This run uses the IHP SG13G2 PDK with a modified .lib file. The gates' delay, capacitance and power values were changed, so the results differ from those of the original IHP SG13G2. The other PDK files (.lef, .gds, wire RC) are unchanged.

### src/rtl/pkg_display.sv
// Shared constants and types for the multiplexed seven-segment display controller.
package pkg_display;

   // Segment pattern for a dark digit, {g,f,e,d,c,b,a} active low
   localparam logic [6:0] SEG_APAGADO = 7'h7F;

   // All anodes off; sliced down to the digit count by the user
   localparam logic [7:0] ANODO_APAGADO = 8'hFF;

   // Hex glyphs, {g,f,e,d,c,b,a} active low, indexed by nibble value
   localparam logic [15:0][6:0] TABLA_SEGMENTOS = {
      7'b0001110,  // F
      7'b0000110,  // E
      7'b0100001,  // d
      7'b1000110,  // C
      7'b0000011,  // b
      7'b0001000,  // A
      7'b0010000,  // 9
      7'b0000000,  // 8
      7'b1111000,  // 7
      7'b0000010,  // 6
      7'b0010010,  // 5
      7'b0011001,  // 4
      7'b0110000,  // 3
      7'b0100100,  // 2
      7'b1111001,  // 1
      7'b1000000   // 0
   };

   // Per-digit drive presented to the output registers
   typedef struct packed {
      logic [6:0] segmentos;
      logic       punto;
   } salida_digito_t;

endpackage

### src/rtl/decodificador_hex_7segmentos.sv
// Combinational hex nibble to active-low seven-segment pattern.
module decodificador_hex_7segmentos
   import pkg_display::*;
(
   input  logic [3:0] nibble,
   output logic [6:0] segmentos_c
);

   // Table lookup of the glyph for the selected nibble
   always_comb begin
      segmentos_c = TABLA_SEGMENTOS[nibble];
   end

endmodule

### src/rtl/controlador_display_n_digitos.sv
// N-digit multiplexed seven-segment controller with PWM brightness,
// leading-zero suppression and shadowed display data.
module controlador_display_n_digitos
   import pkg_display::*;
#(
   parameter int unsigned N_DIGITOS       = 4,
   parameter int unsigned CICLOS_REFRESCO = 100000
)(
   input  logic                   i_Reloj,
   input  logic                   i_Reset,
   input  logic [4*N_DIGITOS-1:0] i_Datos,
   input  logic [N_DIGITOS-1:0]   i_Puntos,
   input  logic                   i_Actualizar,
   input  logic [N_DIGITOS-1:0]   i_Habilitar_Digitos,
   input  logic                   i_Supresion_Ceros,
   input  logic [3:0]             i_Brillo,
   output logic [6:0]             o_Segmentos,
   output logic                   o_Punto,
   output logic [N_DIGITOS-1:0]   o_Anodo,
   output logic [2:0]             o_Digito_Activo,
   output logic                   o_Fin_Barrido
);

   localparam int unsigned ANCHO_DATOS = 4 * N_DIGITOS;
   localparam int unsigned CICLOS_FASE = CICLOS_REFRESCO / 16;
   localparam int unsigned ANCHO_PRE   = (CICLOS_FASE > 1) ? $clog2(CICLOS_FASE) : 1;
   localparam int unsigned ANCHO_IDX   = (N_DIGITOS > 1) ? $clog2(N_DIGITOS) : 1;
   localparam logic [ANCHO_PRE-1:0] PRE_ULTIMO = ANCHO_PRE'(CICLOS_FASE - 1);
   localparam logic [ANCHO_IDX-1:0] IDX_ULTIMO = ANCHO_IDX'(N_DIGITOS - 1);

   logic [ANCHO_PRE-1:0]   prescaler_q;
   logic [3:0]             fase_q;
   logic [ANCHO_IDX-1:0]   indice_q;
   logic                   fin_q;
   logic [ANCHO_DATOS-1:0] sombra_datos_q;
   logic [N_DIGITOS-1:0]   sombra_puntos_q;

   logic                   fin_prescaler_c;
   logic [3:0]             nibble_c;
   logic                   punto_sel_c;
   logic                   habil_sel_c;
   logic                   blanco_c;
   logic                   encendido_c;
   logic [6:0]             seg_dec_c;
   logic [N_DIGITOS-1:0]   anodo_c;
   salida_digito_t         salida_c;

   assign fin_prescaler_c = (prescaler_q == PRE_ULTIMO);

   // Prescaler, PWM phase and digit index; fin_q marks the first cycle after an index wrap
   always_ff @(posedge i_Reloj or posedge i_Reset) begin
      if (i_Reset) begin
         prescaler_q <= '0;
         fase_q      <= '0;
         indice_q    <= '0;
         fin_q       <= 1'b0;
      end else begin
         fin_q <= 1'b0;
         if (fin_prescaler_c) begin
            prescaler_q <= '0;
            fase_q      <= fase_q + 4'd1;
            if (fase_q == 4'hF) begin
               if (indice_q == IDX_ULTIMO) begin
                  indice_q <= '0;
                  fin_q    <= 1'b1;
               end else begin
                  indice_q <= indice_q + ANCHO_IDX'(1);
               end
            end
         end else begin
            prescaler_q <= prescaler_q + ANCHO_PRE'(1);
         end
      end
   end

   // Shadow copy of display data, loaded only on the update strobe
   always_ff @(posedge i_Reloj or posedge i_Reset) begin
      if (i_Reset) begin
         sombra_datos_q  <= '0;
         sombra_puntos_q <= '0;
      end else if (i_Actualizar) begin
         sombra_datos_q  <= i_Datos;
         sombra_puntos_q <= i_Puntos;
      end
   end

   // Select the active digit's nibble, point and enable; blank it if it and all higher nibbles are zero
   always_comb begin
      logic todo_cero;
      todo_cero   = 1'b1;
      nibble_c    = 4'h0;
      punto_sel_c = 1'b0;
      habil_sel_c = 1'b0;
      blanco_c    = 1'b0;
      for (int k = N_DIGITOS - 1; k >= 0; k--) begin
         todo_cero = todo_cero && (sombra_datos_q[4*k +: 4] == 4'h0);
         if (ANCHO_IDX'(k) == indice_q) begin
            nibble_c    = sombra_datos_q[4*k +: 4];
            punto_sel_c = sombra_puntos_q[k];
            habil_sel_c = i_Habilitar_Digitos[k];
            blanco_c    = i_Supresion_Ceros && (k != 0) && todo_cero;
         end
      end
   end

   decodificador_hex_7segmentos u_decodificador (
      .nibble      (nibble_c),
      .segmentos_c (seg_dec_c)
   );

   assign encendido_c = habil_sel_c && (fase_q <= i_Brillo);

   // Anode pattern and segment drive; a dark anode also darkens segments and point
   always_comb begin
      anodo_c = ANODO_APAGADO[N_DIGITOS-1:0];
      for (int k = 0; k < N_DIGITOS; k++) begin
         if ((ANCHO_IDX'(k) == indice_q) && encendido_c) begin
            anodo_c[k] = 1'b0;
         end
      end
      salida_c.segmentos = SEG_APAGADO;
      salida_c.punto     = 1'b1;
      if (encendido_c) begin
         salida_c.segmentos = blanco_c ? SEG_APAGADO : seg_dec_c;
         salida_c.punto     = ~punto_sel_c;
      end
   end

   // Output registers, forced dark while in reset
   always_ff @(posedge i_Reloj or posedge i_Reset) begin
      if (i_Reset) begin
         o_Anodo         <= ANODO_APAGADO[N_DIGITOS-1:0];
         o_Segmentos     <= SEG_APAGADO;
         o_Punto         <= 1'b1;
         o_Digito_Activo <= 3'd0;
         o_Fin_Barrido   <= 1'b0;
      end else begin
         o_Anodo         <= anodo_c;
         o_Segmentos     <= salida_c.segmentos;
         o_Punto         <= salida_c.punto;
         o_Digito_Activo <= 3'(indice_q);
         o_Fin_Barrido   <= fin_q;
      end
   end

endmodule
### config.mk
export PLATFORM = ihp-sg13g2
export DESIGN_NAME = controlador_display_n_digitos
export DESIGN_NICKNAME = d
export VERILOG_FILES = /design/src/rtl/pkg_display.sv /design/src/rtl/decodificador_hex_7segmentos.sv /design/src/rtl/controlador_display_n_digitos.sv
export SDC_FILE = /design/constraint.sdc
export NUM_CORES = 1
export LEC_CHECK = 0
export ABC_CLOCK_PERIOD_IN_PS = 1600
export BUFFER_PORTS_ARGS = -buffer_cell sg13g2_buf_2
export CORE_ASPECT_RATIO = 1.75
export CORE_MARGIN = 18
export CORE_UTILIZATION = 41
export CTS_BUF_LIST = sg13g2_buf_16
export DETAILED_ROUTE_END_ITERATION = 12
export LIB_FILES = /design/modified/sg13g2_stdcell_typ_1p20V_25C.lib
export RECOVER_POWER = 50
export SETUP_SLACK_MARGIN = 0.15
export SKIP_CTS_REPAIR_TIMING = 1
export SYNTH_ARGS = -nofsm -noshare
export SYNTH_HDL_FRONTEND = slang
export SYNTH_SLANG_ARGS = --single-unit
### constraint.sdc
create_clock -name i_Reloj -period 1.6 [get_ports i_Reloj]
set_input_delay 0 -clock i_Reloj [delete_from_list [all_inputs] [get_ports i_Reloj]]
set_output_delay 0 -clock i_Reloj [all_outputs]
set_load 0.1 [all_outputs]
### ihp-sg13g2_excerpts/config.mk
# From ihp-sg13g2/config.mk (excerpt)
# A value set with ?= is a default, which the design's own settings replace.
export DONT_USE_CELLS += \
sg13g2_lgcp_1 \
sg13g2_sighold \
sg13g2_slgcp_1 \
sg13g2_dfrbp_2
export IO_PLACER_V ?= Metal2
export IO_PLACER_H ?= Metal3
export CORE_MARGIN ?= 17.5
export PLACE_DENSITY ?= 0.65
export MIN_ROUTING_LAYER    ?= Metal2
export MAX_ROUTING_LAYER    ?= Metal5
### ihp-sg13g2_excerpts/tech.lef
# From ihp-sg13g2/lef/sg13g2_tech.lef (excerpt)
LAYER Metal1
  TYPE ROUTING ;
  DIRECTION HORIZONTAL ;
  PITCH 0.42 ;
  WIDTH 0.16 ;
END Metal1
LAYER Metal2
  TYPE ROUTING ;
  DIRECTION VERTICAL ;
  PITCH 0.48 ;
  WIDTH 0.20 ;
END Metal2
LAYER Metal3
  TYPE ROUTING ;
  DIRECTION HORIZONTAL ;
  PITCH 0.42 ;
  WIDTH 0.20 ;
END Metal3
LAYER Metal4
  TYPE ROUTING ;
  DIRECTION VERTICAL ;
  PITCH 0.48 ;
  WIDTH 0.20 ;
END Metal4
LAYER Metal5
  TYPE ROUTING ;
  DIRECTION HORIZONTAL ;
  PITCH 0.42 ;
  WIDTH 0.20 ;
END Metal5
# From ihp-sg13g2/lef/sg13g2_stdcell.lef (excerpt)
SITE CoreSite
  CLASS CORE ;
  SIZE 0.48 BY 3.78 ;
END CoreSite
### ihp-sg13g2_excerpts/setRC.tcl
# From ihp-sg13g2/setRC.tcl (excerpt)
# Resistance in kohm and capacitance in pF, per um of wire. Final timing uses extracted values instead.
set_layer_rc -layer Metal2 -resistance 2.53519E-03 -capacitance 1.69121E-04
set_layer_rc -layer Metal3 -resistance 1.54329E-03 -capacitance 1.82832E-04
set_layer_rc -layer Metal4 -resistance 6.31424E-04 -capacitance 1.66454E-04
set_layer_rc -layer Metal5 -resistance 6.84051E-04 -capacitance 8.57431E-05
set_wire_rc -signal -resistance 2.07259E-03 -capacitance 1.73072E-04
set_wire_rc -clock -resistance 2.48603E-03 -capacitance 1.44812E-04
### ihp-sg13g2_excerpts/modified/cells.lib
/* modified .lib: these are not the original PDK's values */
/* Excerpt of the modified library that the flow read. It holds, for a selection of cell families,
   the type with the most total area after synthesis of the first run. It also covers part of the
   worst setup path after synthesis of the first run. Some of that path's arcs have their delay
   table, with only the index points near the path's slews and loads. Where several tables fit an
   arc's edges, the slowest sets its delay; tables that set no delay on this path are left out. The
   other tables are samples, cut to their first index points. Other cells, attributes and tables are
   omitted. */
/* /design/modified/sg13g2_stdcell_typ_1p20V_25C.lib (modified) */
library (sg13g2_stdcell_typ_1p20V_25C) {
  delay_model : table_lookup;
  capacitive_load_unit (1,pf);
  leakage_power_unit : "1pW";
  time_unit : "1ns";
  voltage_unit : "1V";
  nom_voltage : 1.2;
  power_lut_template (POWER_7x7ds1) {
    variable_1 : input_transition_time;
    variable_2 : total_output_net_capacitance;
  }
  lu_table_template (TIMING_DELAY_7x7ds1) {
    variable_1 : input_net_transition;
    variable_2 : total_output_net_capacitance;
  }
  power_lut_template (passive_POWER_7x1ds1) {
    variable_1 : input_transition_time;
  }
  cell (sg13g2_a21o_1) {
    area : 12.7008;
    cell_leakage_power : 150.381;
    pin (X) {
      direction : "output";
      function : "((A1*A2)+B1)";
      timing () {
        related_pin : "A1";
        timing_sense : positive_unate;
        timing_type : combinational;
        cell_rise (TIMING_DELAY_7x7ds1) {
          index_1 ("0.0186, 0.0966, 0.174");
          index_2 ("0.001, 0.0234, 0.039");
          values ( \
            "0.0718841, 0.134799, 0.173971", \
            "0.103812, 0.166839, 0.205991", \
            "0.12644, 0.190465, 0.229648" \
          );
        }
      }
    }
    pin (A1) {
      direction : "input";
      capacitance : 0.00244582;
    }
    pin (A2) {
      direction : "input";
      capacitance : 0.00252661;
    }
    pin (B1) {
      direction : "input";
      capacitance : 0.00236847;
    }
  }
  cell (sg13g2_and2_1) {
    area : 9.072;
    cell_leakage_power : 81.1899;
    pin (X) {
      direction : "output";
      function : "(A*B)";
      timing () {
        related_pin : "B";
        timing_sense : positive_unate;
        timing_type : combinational;
        cell_fall (TIMING_DELAY_7x7ds1) {
          index_1 ("0.0186, 0.0966, 0.174");
          index_2 ("0.001, 0.0234, 0.039");
          values ( \
            "0.0694326, 0.1333, 0.17291", \
            "0.110023, 0.175169, 0.214942", \
            "0.136574, 0.203243, 0.243151" \
          );
        }
      }
    }
    pin (A) {
      direction : "input";
      capacitance : 0.00195777;
    }
    pin (B) {
      direction : "input";
      capacitance : 0.00195281;
    }
  }
  cell (sg13g2_buf_16) {
    area : 45.36;
    pin (X) {
      direction : "output";
      function : "A";
      timing () {
        related_pin : "A";
        timing_sense : positive_unate;
        timing_type : combinational;
        cell_rise (TIMING_DELAY_7x7ds1) {
          index_1 ("0.0966, 0.174, 0.3294");
          index_2 ("0.001, 0.3744");
          values ( \
            "0.144159, 0.259915", \
            "0.18176, 0.30062", \
            "0.236439, 0.361855" \
          );
        }
      }
    }
    pin (A) {
      direction : "input";
      capacitance : 0.0129579;
    }
  }
  cell (sg13g2_buf_8) {
    area : 23.5872;
    cell_leakage_power : 367.126;
    pin (X) {
      direction : "output";
      function : "A";
    }
    pin (A) {
      direction : "input";
      capacitance : 0.00650999;
    }
  }
  cell (sg13g2_dfrbpq_1) {
    area : 48.9888;
    cell_leakage_power : 387.992;
    pin (Q) {
      direction : "output";
      function : "IQ";
      timing () {
        related_pin : "CLK";
        timing_sense : non_unate;
        timing_type : rising_edge;
        cell_rise (TIMING_DELAY_7x7ds1) {
          index_1 ("0.0186, 0.0966, 0.174");
          index_2 ("0.001, 0.0234, 0.039");
          values ( \
            "0.181322, 0.257005, 0.307252", \
            "0.224904, 0.301254, 0.351635", \
            "0.25468, 0.33089, 0.381258" \
          );
        }
      }
    }
    pin (CLK) {
      direction : "input";
      capacitance : 0.00204956;
      internal_power () {
        rise_power (passive_POWER_7x1ds1) {
          index_1 ("0.0186, 0.0966");
          values ( \
            "0.00762229, 0.00735574" \
          );
        }
      }
    }
    pin (D) {
      direction : "input";
      capacitance : 0.00105052;
    }
    pin (RESET_B) {
      direction : "input";
      capacitance : 0.00376413;
    }
    ff (IQ,IQN) {
      clear : "RESET_B'";
      clocked_on : "CLK";
      next_state : "D";
    }
  }
  cell (sg13g2_inv_1) {
    area : 5.4432;
    cell_leakage_power : 39.692;
    pin (Y) {
      direction : "output";
      function : "!(A)";
    }
    pin (A) {
      direction : "input";
      capacitance : 0.00272408;
    }
  }
  cell (sg13g2_inv_2) {
    area : 7.2576;
    pin (Y) {
      direction : "output";
      function : "!(A)";
      timing () {
        related_pin : "A";
        timing_sense : negative_unate;
        timing_type : combinational;
        cell_rise (TIMING_DELAY_7x7ds1) {
          index_1 ("0.0186, 0.0966, 0.174");
          index_2 ("0.001, 0.0468");
          values ( \
            "0.0259286, 0.122238", \
            "0.0488121, 0.183738", \
            "0.0599234, 0.232152" \
          );
        }
      }
    }
    pin (A) {
      direction : "input";
      capacitance : 0.00539114;
    }
  }
  cell (sg13g2_mux2_1) {
    area : 18.144;
    cell_leakage_power : 167.511;
    pin (X) {
      direction : "output";
      function : "(!S*A0)+(S*A1)";
      internal_power () {
        related_pin : "S";
        rise_power (POWER_7x7ds1) {
          index_1 ("0.0186, 0.0966, 0.174");
          index_2 ("0.001, 0.0234, 0.039");
          values ( \
            "0.00471992, 0.00491783, 0.00493213", \
            "0.00467242, 0.0048603, 0.00489067", \
            "0.0046562, 0.00480726, 0.00483929" \
          );
        }
      }
    }
    pin (A0) {
      direction : "input";
      capacitance : 0.00197419;
    }
    pin (A1) {
      direction : "input";
      capacitance : 0.00204807;
    }
    pin (S) {
      direction : "input";
      capacitance : 0.00358572;
    }
  }
  cell (sg13g2_mux4_1) {
    area : 38.1024;
    pin (X) {
      direction : "output";
      function : "(A0*(!S0*!S1))+(A1*(S0*!S1))+(A2*(!S0*S1))+(A3*(S0*S1))";
      timing () {
        related_pin : "S0";
        timing_sense : negative_unate;
        timing_type : combinational;
        when : "(A2 * !A3 * S1)";
        cell_fall (TIMING_DELAY_7x7ds1) {
          index_1 ("0.0186, 0.0966");
          index_2 ("0.001, 0.0234, 0.039");
          values ( \
            "0.259131, 0.366786, 0.420287", \
            "0.311789, 0.419257, 0.472901" \
          );
        }
      }
    }
    pin (A0) {
      direction : "input";
      capacitance : 0.0019755;
    }
    pin (A1) {
      direction : "input";
      capacitance : 0.00195942;
    }
    pin (A2) {
      direction : "input";
      capacitance : 0.00197455;
    }
    pin (A3) {
      direction : "input";
      capacitance : 0.0020184;
    }
    pin (S0) {
      direction : "input";
      capacitance : 0.00585663;
    }
    pin (S1) {
      direction : "input";
      capacitance : 0.00356282;
    }
  }
  cell (sg13g2_nand2_1) {
    area : 7.2576;
    cell_leakage_power : 38.9979;
    pin (Y) {
      direction : "output";
      function : "!(A*B)";
      timing () {
        related_pin : "A";
        timing_sense : negative_unate;
        timing_type : combinational;
        cell_fall (TIMING_DELAY_7x7ds1) {
          index_1 ("0.0186, 0.0966");
          index_2 ("0.001, 0.0234, 0.039");
          values ( \
            "0.0256269, 0.105521, 0.159701", \
            "0.0449915, 0.140759, 0.19565" \
          );
        }
      }
    }
    pin (A) {
      direction : "input";
      capacitance : 0.00300137;
    }
    pin (B) {
      direction : "input";
      capacitance : 0.00309724;
    }
  }
  cell (sg13g2_nor4_1) {
    area : 10.8864;
    cell_leakage_power : 67.838;
    pin (Y) {
      direction : "output";
      function : "!(A+B+C+D)";
      timing () {
        related_pin : "A";
        timing_sense : negative_unate;
        timing_type : combinational;
        cell_rise (TIMING_DELAY_7x7ds1) {
          index_1 ("0.0186, 0.0966, 0.174");
          index_2 ("0.001, 0.0234, 0.039");
          values ( \
            "0.121664, 0.401732, 0.594268", \
            "0.148219, 0.429107, 0.62213", \
            "0.165913, 0.449381, 0.642787" \
          );
        }
      }
    }
    pin (A) {
      direction : "input";
      capacitance : 0.00224006;
    }
    pin (B) {
      direction : "input";
      capacitance : 0.00225225;
    }
    pin (C) {
      direction : "input";
      capacitance : 0.00222925;
    }
    pin (D) {
      direction : "input";
      capacitance : 0.00212444;
    }
  }
  cell (sg13g2_o21ai_1) {
    area : 9.072;
    cell_leakage_power : 115.242;
    pin (Y) {
      direction : "output";
      function : "!((A1+A2)*B1)";
      timing () {
        related_pin : "A1";
        timing_sense : negative_unate;
        timing_type : combinational;
        cell_rise (TIMING_DELAY_7x7ds1) {
          index_1 ("0.0186, 0.0966, 0.174");
          index_2 ("0.001, 0.0234");
          values ( \
            "0.0701836, 0.234808", \
            "0.100116, 0.268834", \
            "0.119578, 0.297953" \
          );
        }
      }
    }
    pin (A1) {
      direction : "input";
      capacitance : 0.00354013;
    }
    pin (A2) {
      direction : "input";
      capacitance : 0.00350763;
    }
    pin (B1) {
      direction : "input";
      capacitance : 0.00337011;
    }
  }
  cell (sg13g2_or2_1) {
    area : 9.072;
    cell_leakage_power : 101.108;
    pin (X) {
      direction : "output";
      function : "(A+B)";
      timing () {
        related_pin : "A";
        timing_sense : positive_unate;
        timing_type : combinational;
        cell_rise (TIMING_DELAY_7x7ds1) {
          index_1 ("0.0186, 0.0966, 0.174");
          index_2 ("0.001, 0.0234");
          values ( \
            "0.0856774, 0.185958", \
            "0.142166, 0.243243", \
            "0.178595, 0.280993" \
          );
        }
      }
    }
    pin (A) {
      direction : "input";
      capacitance : 0.00182687;
    }
    pin (B) {
      direction : "input";
      capacitance : 0.00169987;
    }
  }
  cell (sg13g2_tielo) {
    area : 7.2576;
    cell_leakage_power : 28.924;
    pin (L_LO) {
      direction : "output";
      function : "0";
    }
  }
  cell (sg13g2_xnor2_1) {
    area : 14.5152;
    cell_leakage_power : 130.494;
    pin (Y) {
      direction : "output";
      function : "!(A^B)";
      timing () {
        related_pin : "A";
        timing_sense : non_unate;
        timing_type : combinational;
        cell_rise (TIMING_DELAY_7x7ds1) {
          index_1 ("0.0186, 0.0966, 0.174");
          index_2 ("0.001, 0.0234, 0.039");
          values ( \
            "0.0462367, 0.158453, 0.234895", \
            "0.0696471, 0.185796, 0.262547", \
            "0.0841901, 0.209412, 0.286827" \
          );
        }
      }
      internal_power () {
        related_pin : "B";
        rise_power (POWER_7x7ds1) {
          index_1 ("0.0186, 0.0966");
          index_2 ("0.001, 0.0234, 0.039");
          values ( \
            "0.00588645, 0.00586198, 0.00572844", \
            "0.00563693, 0.00575359, 0.00572524" \
          );
        }
      }
    }
    pin (A) {
      direction : "input";
      capacitance : 0.00511583;
    }
    pin (B) {
      direction : "input";
      capacitance : 0.00463036;
    }
  }
}
The following results are with the modified .lib, not the original.
### Use of the excerpt's cells after synthesis of the first run

Instances and area:

| cell | count | total area (µm²) |
|---|---|---|
| dfrbpq_1 | 55 | 2694.4 |
| mux2_1 | 20 | 362.9 |
| mux4_1 | 7 | 266.7 |
| xnor2_1 | 12 | 174.2 |
| inv_1 | 24 | 130.6 |
| nand2_1 | 16 | 116.1 |
| buf_8 | 4 | 94.3 |
| buf_16 | 2 | 90.7 |
| nor4_1 | 6 | 65.3 |
| a21o_1 | 5 | 63.5 |
| and2_1 | 5 | 45.4 |
| o21ai_1 | 5 | 45.4 |
| or2_1 | 3 | 27.2 |
| inv_2 | 2 | 14.5 |
| tielo | 1 | 7.3 |
| types not in the excerpt (16) | 60 | 625.9 |
| total | 227 | 4824.4 |

### Slew, load and delay along the worst setup path after synthesis of the first run

Ideal clock, no wire load.

| launch | value |
|---|---|
| path type | register -> register |
| launch clock arrival | 0.0000 ns |

Arc by arc:

| cell | pins | edges | input transition (ns) | output load (pF) | arc delay (ns) |
|---|---|---|---|---|---|
| dfrbpq_1 | CLK->Q | rise->rise | 0.0000 | 0.0212 | 0.2390 |
| buf_16 | A->X | rise->rise | 0.1098 | 0.0419 | 0.1633 |
| mux4_1 | S0->X | rise->fall | 0.0439 | 0.0064 | 0.3021 |
| buf_8 | A->X | fall->fall | 0.0651 | 0.0309 | 0.1476 |
| inv_2 | A->Y | fall->rise | 0.0440 | 0.0051 | 0.0431 |
| nand2_1 | A->Y | rise->fall | 0.0331 | 0.0019 | 0.0327 |
| mux4_1 | A2->X | fall->fall | 0.0229 | 0.0019 | 0.2327 |
| and2_1 | B->X | fall->fall | 0.0468 | 0.0011 | 0.0843 |

| end of the path | value |
|---|---|
| arrival time | 1.2449 ns |
| data required time | 1.4632 ns |
| path slack | 0.2184 ns |

The following results are with the modified .lib, not the original.
==> impl_metrics.toml, run 1 <==
[route]
vias_per_cell = 5.75
ant_nets = 0
drtPass1Iterations = 4
avgRoutedWirePerCell_um = 24.3
finalWirelength_mm = 7.54
num_vias = 1781
first_iter_violations = 62
drc = 0

[global_routing]
grt_busiest_layer = "Metal2"
grtUsagemetal2_pct = 14.0
grt_pass1_vias = 1807
grt_max_degree = 9
antenna_found_initial = 0
gr-usage-metal3_pct = 7.18
grt_use_total_pct = 5.10
grt.overflow.total = 0
use_metal4_pct = 0.183
grt_pass1_wl_mm = 11.5

[clock_network]
cts.sinks = 55
clock_latency_ns = 0.25
clock_path_buffers = 2
cts_tree = "built"
ctsHtreeMaxLevel = 3
clock_tree.root_cell = "buf_16"
clkTransAtPathRegs_ns = 0.03
numCtsBuffers = 9

[placed_design]
placedCellCount = 283
place_congestion = 0.509
portBuffers = 46
placed_area_um2 = 5170
pre_cts_slack_ns = 0.217
hpwl_mm = 5.87

[finish]
final_cells = 310
fill_cells = 642
area_delta_synth_final_pct = 20.6
drive_above_1_share_pct = 21.0
diodes = 0
final_area_um2 = 5820
fin_nets = 343

[sta]
setup_ws_ns = 0.218
finalClockSkew_ns = 0.00389
worst-slew-pin-transition_ns = 0.345
fmax_mhz = 724
drv_fanout = 0
finalSetupViolCount = 0
fin_setup_tns_ns = 0
finalHoldViolCount = 0
maxSlewHeadroom_pct = 86.2
rsz0062_at_grt = "no"
finalCritPeriodShare_pct = 86.4
period_needed_ns = 1.38
timing.final.max_slew_violations = 0

[synth]
yosys_warnings = 1
synth-seq-cells = 55
yosys.cell_types.count = 31
yosys.area.top_type = "dfrbpq_1"
synth.top_cell.area_share_pct = 55.8
synth_cells = 227
syn_avg_cell_area_um2 = 21.3
synth-seq-area-share_pct = 55.8
synth_flop_cell = "dfrbpq_1"
synth.net_count = 259
synth_top_cells_by_area = "dfrbpq_1 (56%), mux2_1 (7.5%), mux4_1 (5.5%), xnor2_1 (3.6%), inv_1 (2.7%)"
syn_area_um2 = 4820
ys_top_cells_by_count = "dfrbpq_1 (55), inv_1 (24), mux2_1 (20)"
yosysMostFrequentCell = "dfrbpq_1"

[worst_setup_path]
crit_path_end_kind = "flip-flop"
cp.required_ns = 1.72
startpoint_type = "flip-flop"
cp_data_arrival_time_ns = 1.50
crit_fanout = 5
criticalPathCategory = "reg2reg"

[floorplanning]
fp.coreArea_um2 = 11400
die_h_um = 180
floorplan.rows = 37
top_level_ports = 48
die_w_um = 118
dieArea_um2 = 21200
start_util_pct = 42.3
tap_cells = 0

[worst_hold_path]
hp-class = "in2reg"

[flow_run]
drv_cap = 0

[pwr]
ir_drop_mv = 5.61
power_leakage_nw = 206
power.total_mw = 2.49
powerDensity_nw_per_um2 = 428

[outcome]
status = "complete, no violations"
critical path, cell delays in order (launching register included):
cell      delay (ns)
dfrbpq_2        0.26
mux4_1          0.38
buf_1           0.16
inv_2           0.07
nand2_1         0.06
mux4_1          0.25
and2_1          0.09
registers in the layout, summed over array words and instances, names as in the netlist:
name and count:
o_Digito_Activo 2, o_Fin_Barrido 1, sombra_puntos_q 4, fin_q 1, o_Anodo 4, sombra_datos_q 16
fase_q 4, prescaler_q 13, indice_q 2, o_Segmentos 7, o_Punto 1
through the flow:
step / util [%] / hold slack, ns
global route: 51.0 / 0.000718
floorplan: - / 0.162
finish: 51.0 / 0.00391
detailed placement: 45.3 / 0.213
global placement: 45.3 / 0.213
CTS: 49.0 / -0.0136
routing by layer:
layer | share of wire [%] | wire [µm]
Metal3 | 39 | 2970
Metal2 | 59 | 4440
Metal5 | 0 | 0
Metal4 | 1.7 | 125
where the power goes:
group | internal [mW] | switching, mW
logic | 0.0862 | 0.168
registers | 1.32 | 0.0224
clock network | 0.594 | 0.296
area by class of cell:
type,count,area [µm²],share of cell area (%)
clock buffers,9,408,7.01
clock inverters,1,5.44,0.0935
inverters,26,145,2.49
multi-input cells,134,1760,30.3
flip-flops and latches,55,2700,46.3
tie cells,1,7.26,0.125
repair buffers,84,797,13.7
path summary, 6_finish.rpt:
check / from / depth (start not counted) / slack, ns / to
min in group asynchronous: i_Reset / 2 / 0.17 / sombra_puntos_q[2]
worst max register to register: indice_q[1] / 6 / 0.22 / o_Segmentos[3]
worst max-delay path: indice_q[1] / 6 / 0.22 / o_Segmentos[3]
worst min-delay path: i_Puntos[3] / 2 / 0.004 / sombra_puntos_q[3]
max in group asynchronous: i_Reset / 4 / 0.84 / o_Segmentos[5]
worst min register to register: fin_q / 0 / 0.22 / o_Fin_Barrido
layout by cell type (no fill, tap or decap), types with 2 or more instances in the layout:
master / Yosys / final
mux4_1: 7 / 7
nor2b_1: 3 / 3
nor4_1: 6 / 5
buf_16: 2 / 9
and3_1: 3 / 3
o21ai_1: 5 / 5
buf_1: 4 / 25
xor2_1: 5 / 5
mux2_1: 20 / 20
and2_1: 5 / 5
dlygate4sd3_1: 0 / 11
a221oi_1: 4 / 4
a21o_1: 5 / 5
nand2_1: 16 / 16
dfrbpq_1: 55 / 54
nor2_1: 8 / 8
a22oi_1: 2 / 2
xnor2_1: 12 / 12
buf_2: 0 / 48
nand2b_2: 2 / 2
a21oi_1: 2 / 2
inv_1: 24 / 25
nor3_1: 6 / 6
or2_1: 3 / 3
nand3_1: 9 / 9
nand4_1: 2 / 2
nand2b_1: 5 / 5
and4_1: 3 / 2
inv_2: 2 / 2
cells by family after synthesis:
kind of cell	Yosys count	synth area share, %
flops	55	55.8
xor+xnor	17	5.11
simple gates	72	13.8
other cells	1	0.150
mux	27	13.1
compound gates	18	4.29
buf+inv	37	7.75
No activity file was read; power rests on OpenSTA's default activity.
==> run 2: changes to the inputs <==
BUFFER_PORTS_ARGS = -buffer_cell sg13g2_buf_1   (was -buffer_cell sg13g2_buf_2)
REMOVE_ABC_BUFFERS = 1   (was not set)
The following results are with the modified .lib, not the original.
==> run 2 against run 1 <==
Net effect:
- clock skew is 0.0015 ns higher
- power is 0.35% lower
- cell count is 0.32% lower
- count of clock-buffer cells in the layout stayed put
- die area stayed put
- worst setup slack better by 0.040 ns
- register-to-register slack better by 0.04 ns
- global-route usage hardly changed
- sequential share of layout area is 0.99 points higher
- via count is 1.0% lower
- critical endpoint is now prescaler_q[12]
- largest cell class unchanged
- highest routed layer unchanged
==> impl_metrics.toml, run 2 (synthesized netlist as in run 1, its figures left out) <==
[finish]
largest_reg_flops = 16
reg_top3 = "sombra_datos_q x16, prescaler_q x13, o_Segmentos x7"
diodes = 0
fin_nets = 342
layout_common_cells = "buf_1 (73), dfrbpq_1 (54), inv_1 (25)"
fill_cells = 636
largest-register = "sombra_datos_q"
drive_above_1_share_pct = 5.50
ff_latch_area_um2 = 2700
final_cells = 309
multi_input_area_um2 = 1750
area_delta_synth_final_pct = 18.1
layout_commonest_cell = "buf_1"

[floorplanning]
top_level_ports = 48
dieArea_um2 = 21200
floorplan.rows = 37
tap_cells = 0
start_util_pct = 42.3
die_w_um = 118
fp.coreArea_um2 = 11400
die_h_um = 180

[global_routing]
grt.overflow.total = 0
grt_pass1_vias = 1830
grt_use_total_pct = 5.10
antenna_found_initial = 0
grt_pass1_wl_mm = 11.5
grt_max_degree = 9

[route]
num_vias = 1763
avgRoutedWirePerCell_um = 24.0
drc = 0
finalWirelength_mm = 7.42
drtPass1Iterations = 4
ant_nets = 0
vias_per_cell = 5.71
first_iter_violations = 90

[placed_design]
placedCellCount = 284
portBuffers = 46
pre_cts_slack_ns = 0.196
place_congestion = 0.532
hpwl_mm = 5.94

[pwr]
p_seq_share_pct = 54.3
clkPwrFrac_pct = 35.9
ir_drop_mv = 7.19
power.total_mw = 2.48
powerDensity_nw_per_um2 = 435
netSwitchingPower_mw = 0.487
combinationalPowerShare_pct = 9.8
netSwitchingFraction_pct = 19.7
power_leakage_nw = 209
internal-power_mw = 1.99

[worst_setup_path]
crit_fanout = 5
criticalPathCategory = "reg2reg"
startpoint_type = "flip-flop"
r2r-start = "prescaler_q[1]"
startpoint = "prescaler_q[1]"
cp.required_ns = 1.72
crit_path_end_kind = "flip-flop"
cp_data_arrival_time_ns = 1.46
rr_worst_depth = 5

[clock_network]
clock_latency_ns = 0.25
clkTransAtPathRegs_ns = 0.04
cts_tree = "built"
cts.sinks = 55
clock_tree.root_cell = "buf_16"
numCtsBuffers = 9
ctsHtreeMaxLevel = 3
clock_path_buffers = 2

[sta]
drv_fanout = 0
setup_ws_ns = 0.258
holdWs_ns = 0.000731
finalCritPeriodShare_pct = 83.9
fin_setup_tns_ns = 0
finalClockSkew_ns = 0.00536
rsz0062_at_grt = "no"
worst-slew-pin-transition_ns = 0.675
maxSlewHeadroom_pct = 73.1
finalSetupViolCount = 0
timing.final.max_slew_violations = 0
fmax_mhz = 745
finalHoldViolCount = 0
period_needed_ns = 1.34

[flow_run]
drv_cap = 0

[outcome]
status = "complete, no violations"

[worst_hold_path]
hold_depth = 2
hp-class = "in2reg"
min_from = "i_Datos[12]"
-- run 2: routing by layer --
metal | GRT usage (%) | wire, µm | part of all wire, %
Metal3 | 6.78 | 2850 | 38
Metal4 | 0 | 176 | 2.4
Metal5 | 0 | 0 | 0
Metal2 | 14.7 | 4400 | 59
-- run 2: area by class of cell --
cell class                      instances  share of cell area (%)
Clock buffer                            9                    7.16
Multi-Input combinational cell        134                    30.7
Sequential cell                        55                    47.3
Clock inverter                          1                  0.0955
Tie cell                                1                   0.127
Inverter                               26                    2.55
Timing Repair Buffer                   83                    12.0
-- run 2: worst max-delay path, stage by stage (launching register included) --
cell and delay (ns):
dfrbpq_1 0.25, and4_1 0.26, and4_2 0.28, nand4_1 0.18
a21o_1 0.14, a21o_1 0.10
-- run 2: power by group through the flow --
stage	Clock [mW]	Combinational, mW	Sequential, mW
6_report	0.889	0.244	1.35
5_1_grt	0.957	0.268	1.35
4_1_cts	0.911	0.230	1.35
3_5_place_dp	0	0.230	1.36
3_3_place_gp	0	0.226	1.36
2_1_floorplan	0	0.173	1.35
-- run 2: per-stage QoR --
stage | util (%) | cell area (µm²)
global route | 49.9 | 5700
detailed placement | 44.6 | 5090
global placement | 44.6 | 5090
CTS | 48.2 | 5500
floorplan | - | 4600
finish | 49.9 | 5700
-- run 2: worst paths after layout --
kind,end,slack (ns)
worst max-delay path,prescaler_q[12],0.26
worst min-delay path,sombra_datos_q[12],0.0007
worst max register to register,prescaler_q[12],0.26
worst min register to register,o_Fin_Barrido,0.22
max in group asynchronous,fin_q,0.78
min in group asynchronous,sombra_puntos_q[0],0.39
==> run 3: changes to the inputs <==
ABC_CLOCK_PERIOD_IN_PS = 1300   (was 1600)
clock period = 1.3 ns   (was 1.6 ns; I/O delays follow)
The following results are with the modified .lib, not the original.
==> run 3 against run 2 <==
Net effect:
- the run now ends with negative setup slack unresolved
- sequential cell count is the same
- routed wire length grew 8.7%
- global-route usage grew 0.23 points
- design area grew 6.3%
- sequential power grew 23%
- maximum frequency grew 0.57%
- hold slack is essentially flat
- cell count grew 9.1%
- non-clock buffer count grew 28
- largest cell class unchanged
- highest routed layer unchanged
==> impl_metrics.toml, run 3 (synthesized netlist as in run 1, its figures left out) <==
[sta]
timing.final.max_slew_violations = 0
fmax_mhz = 749
finalCritPeriodShare_pct = 103
finalSetupViolCount = 6
finalClockSkew_ns = 0.00390
maxSlewHeadroom_pct = 73.4
drv_fanout = 0
finalHoldViolCount = 0
setup_ws_ns = -0.0344
period_needed_ns = 1.33
worst-slew-pin-transition_ns = 0.668
rsz0062_at_grt = "yes"

[finish]
reg_top3 = "sombra_datos_q x16, prescaler_q x13, o_Segmentos x7"
diodes = 0
fin_nets = 370
fill_cells = 642
area_delta_synth_final_pct = 25.6
layout_common_cells = "buf_1 (99), dfrbpq_1 (51), inv_1 (21)"
final_cells = 337
layout_commonest_cell = "buf_1"
largest_reg_flops = 16
largest-register = "sombra_datos_q"
drive_above_1_share_pct = 13.9
final_util_pct = 53.1

[worst_hold_path]
min_from = "i_Datos[1]"
hp-class = "in2reg"

[floorplanning]
start_util_pct = 42.3
dieArea_um2 = 21200
fp.coreArea_um2 = 11400
die_w_um = 118
floorplan.rows = 37
tap_cells = 0
top_level_ports = 48
die_h_um = 180

[route]
first_iter_violations = 66
ant_nets = 0
drtPass1Iterations = 4
vias_per_cell = 5.46
num_vias = 1839
finalWirelength_mm = 8.07
drc = 0
avgRoutedWirePerCell_um = 23.9

[outcome]
violations = "negative setup slack"
status = "finished with violations"

[pwr]
ir_drop_mv = 6.29
power_leakage_nw = 198
power.total_mw = 3.08
powerDensity_nw_per_um2 = 508

[worst_setup_path]
startpoint = "indice_q[1]"
r2r-start = "indice_q[1]"
criticalPathCategory = "reg2reg"
cp_data_arrival_time_ns = 1.45
cp.required_ns = 1.42
crit_fanout = 7
crit_path_end_kind = "flip-flop"
r2r_slack_ns = -0.03
startpoint_type = "flip-flop"

[placed_design]
hpwl_mm = 6.26
portBuffers = 46
place_congestion = 0.532
placedCellCount = 311

[global_routing]
grt_pass1_vias = 1859
grt_pass1_wl_mm = 12.0
grt.overflow.total = 0
grt_max_degree = 9
antenna_found_initial = 0
grt_use_total_pct = 5.33

[clock_network]
cts_tree = "built"
cts.sinks = 55
numCtsBuffers = 9
clock_latency_ns = 0.25
ctsHtreeMaxLevel = 3
clkTransAtPathRegs_ns = 0.04
clock_path_buffers = 2
clock_tree.root_cell = "buf_16"

[flow_run]
drv_cap = 0
-- run 3: cell count changes in the layout (fill, tap and decap cells not counted), moves of 4 or more --
cell	change
nand2_2	+4
buf_8	+6
nor3_1	-5
inv_1	-4
dlygate4sd3_1	-6
nor3_2	+5
buf_1	+26
nand2_1	-4
-- run 3: final timing paths --
kind,depth (start not counted),endpoint
worst max-delay path,5,o_Segmentos[3]
worst min-delay path,2,sombra_datos_q[1]
worst max register to register,5,o_Segmentos[3]
worst min register to register,0,o_Fin_Barrido
max in group asynchronous,4,sombra_datos_q[8]
min in group asynchronous,3,fase_q[3]
-- run 3: critical path: stages (launching register included) --
cell and delay [ns]:
dfrbpq_2 0.28, mux4_1 0.48, inv_2 0.08, nand2_1 0.04
mux4_1 0.24, and2_1 0.09
-- run 3: per-stage QoR --
step                      hold slack (ns)  worst slack, ns  cell area, µm²  TNS, ns
after floorplan                     0.161           -0.141            4600    -1.16
after global placement              0.216          -0.0482            5300   -0.262
after detailed placement            0.217          -0.0777            5300   -0.474
after CTS                         -0.0149          -0.0915            5710   -0.603
after global routing             0.000193           -0.117            6060   -0.871
final                            0.000899          -0.0344            6060   -0.132
-- run 3: power breakdown --
group / switching (mW) / internal (mW)
Clock: 0.381 / 0.732
Sequential: 0.0281 / 1.63
Combinational: 0.211 / 0.0990
-- run 3: area by class of cell --
class | instances | area, µm² | area share, %
tie cells | 1 | 7.26 | 0.120
flip-flops and latches | 55 | 2700 | 44.6
multi-input cells | 134 | 1840 | 30.4
repair buffers | 111 | 936 | 15.5
clock buffers | 9 | 408 | 6.74
clock inverters | 1 | 5.44 | 0.0898
inverters | 26 | 156 | 2.58
-- run 3: routing by layer --
layer,GRT usage (%),vias up,wire length [µm]
Metal4,0,0,93
Metal3,6.56,30,2860
Metal1,-,1047,-
Metal2,16.1,762,5120
Metal5,0,-,0
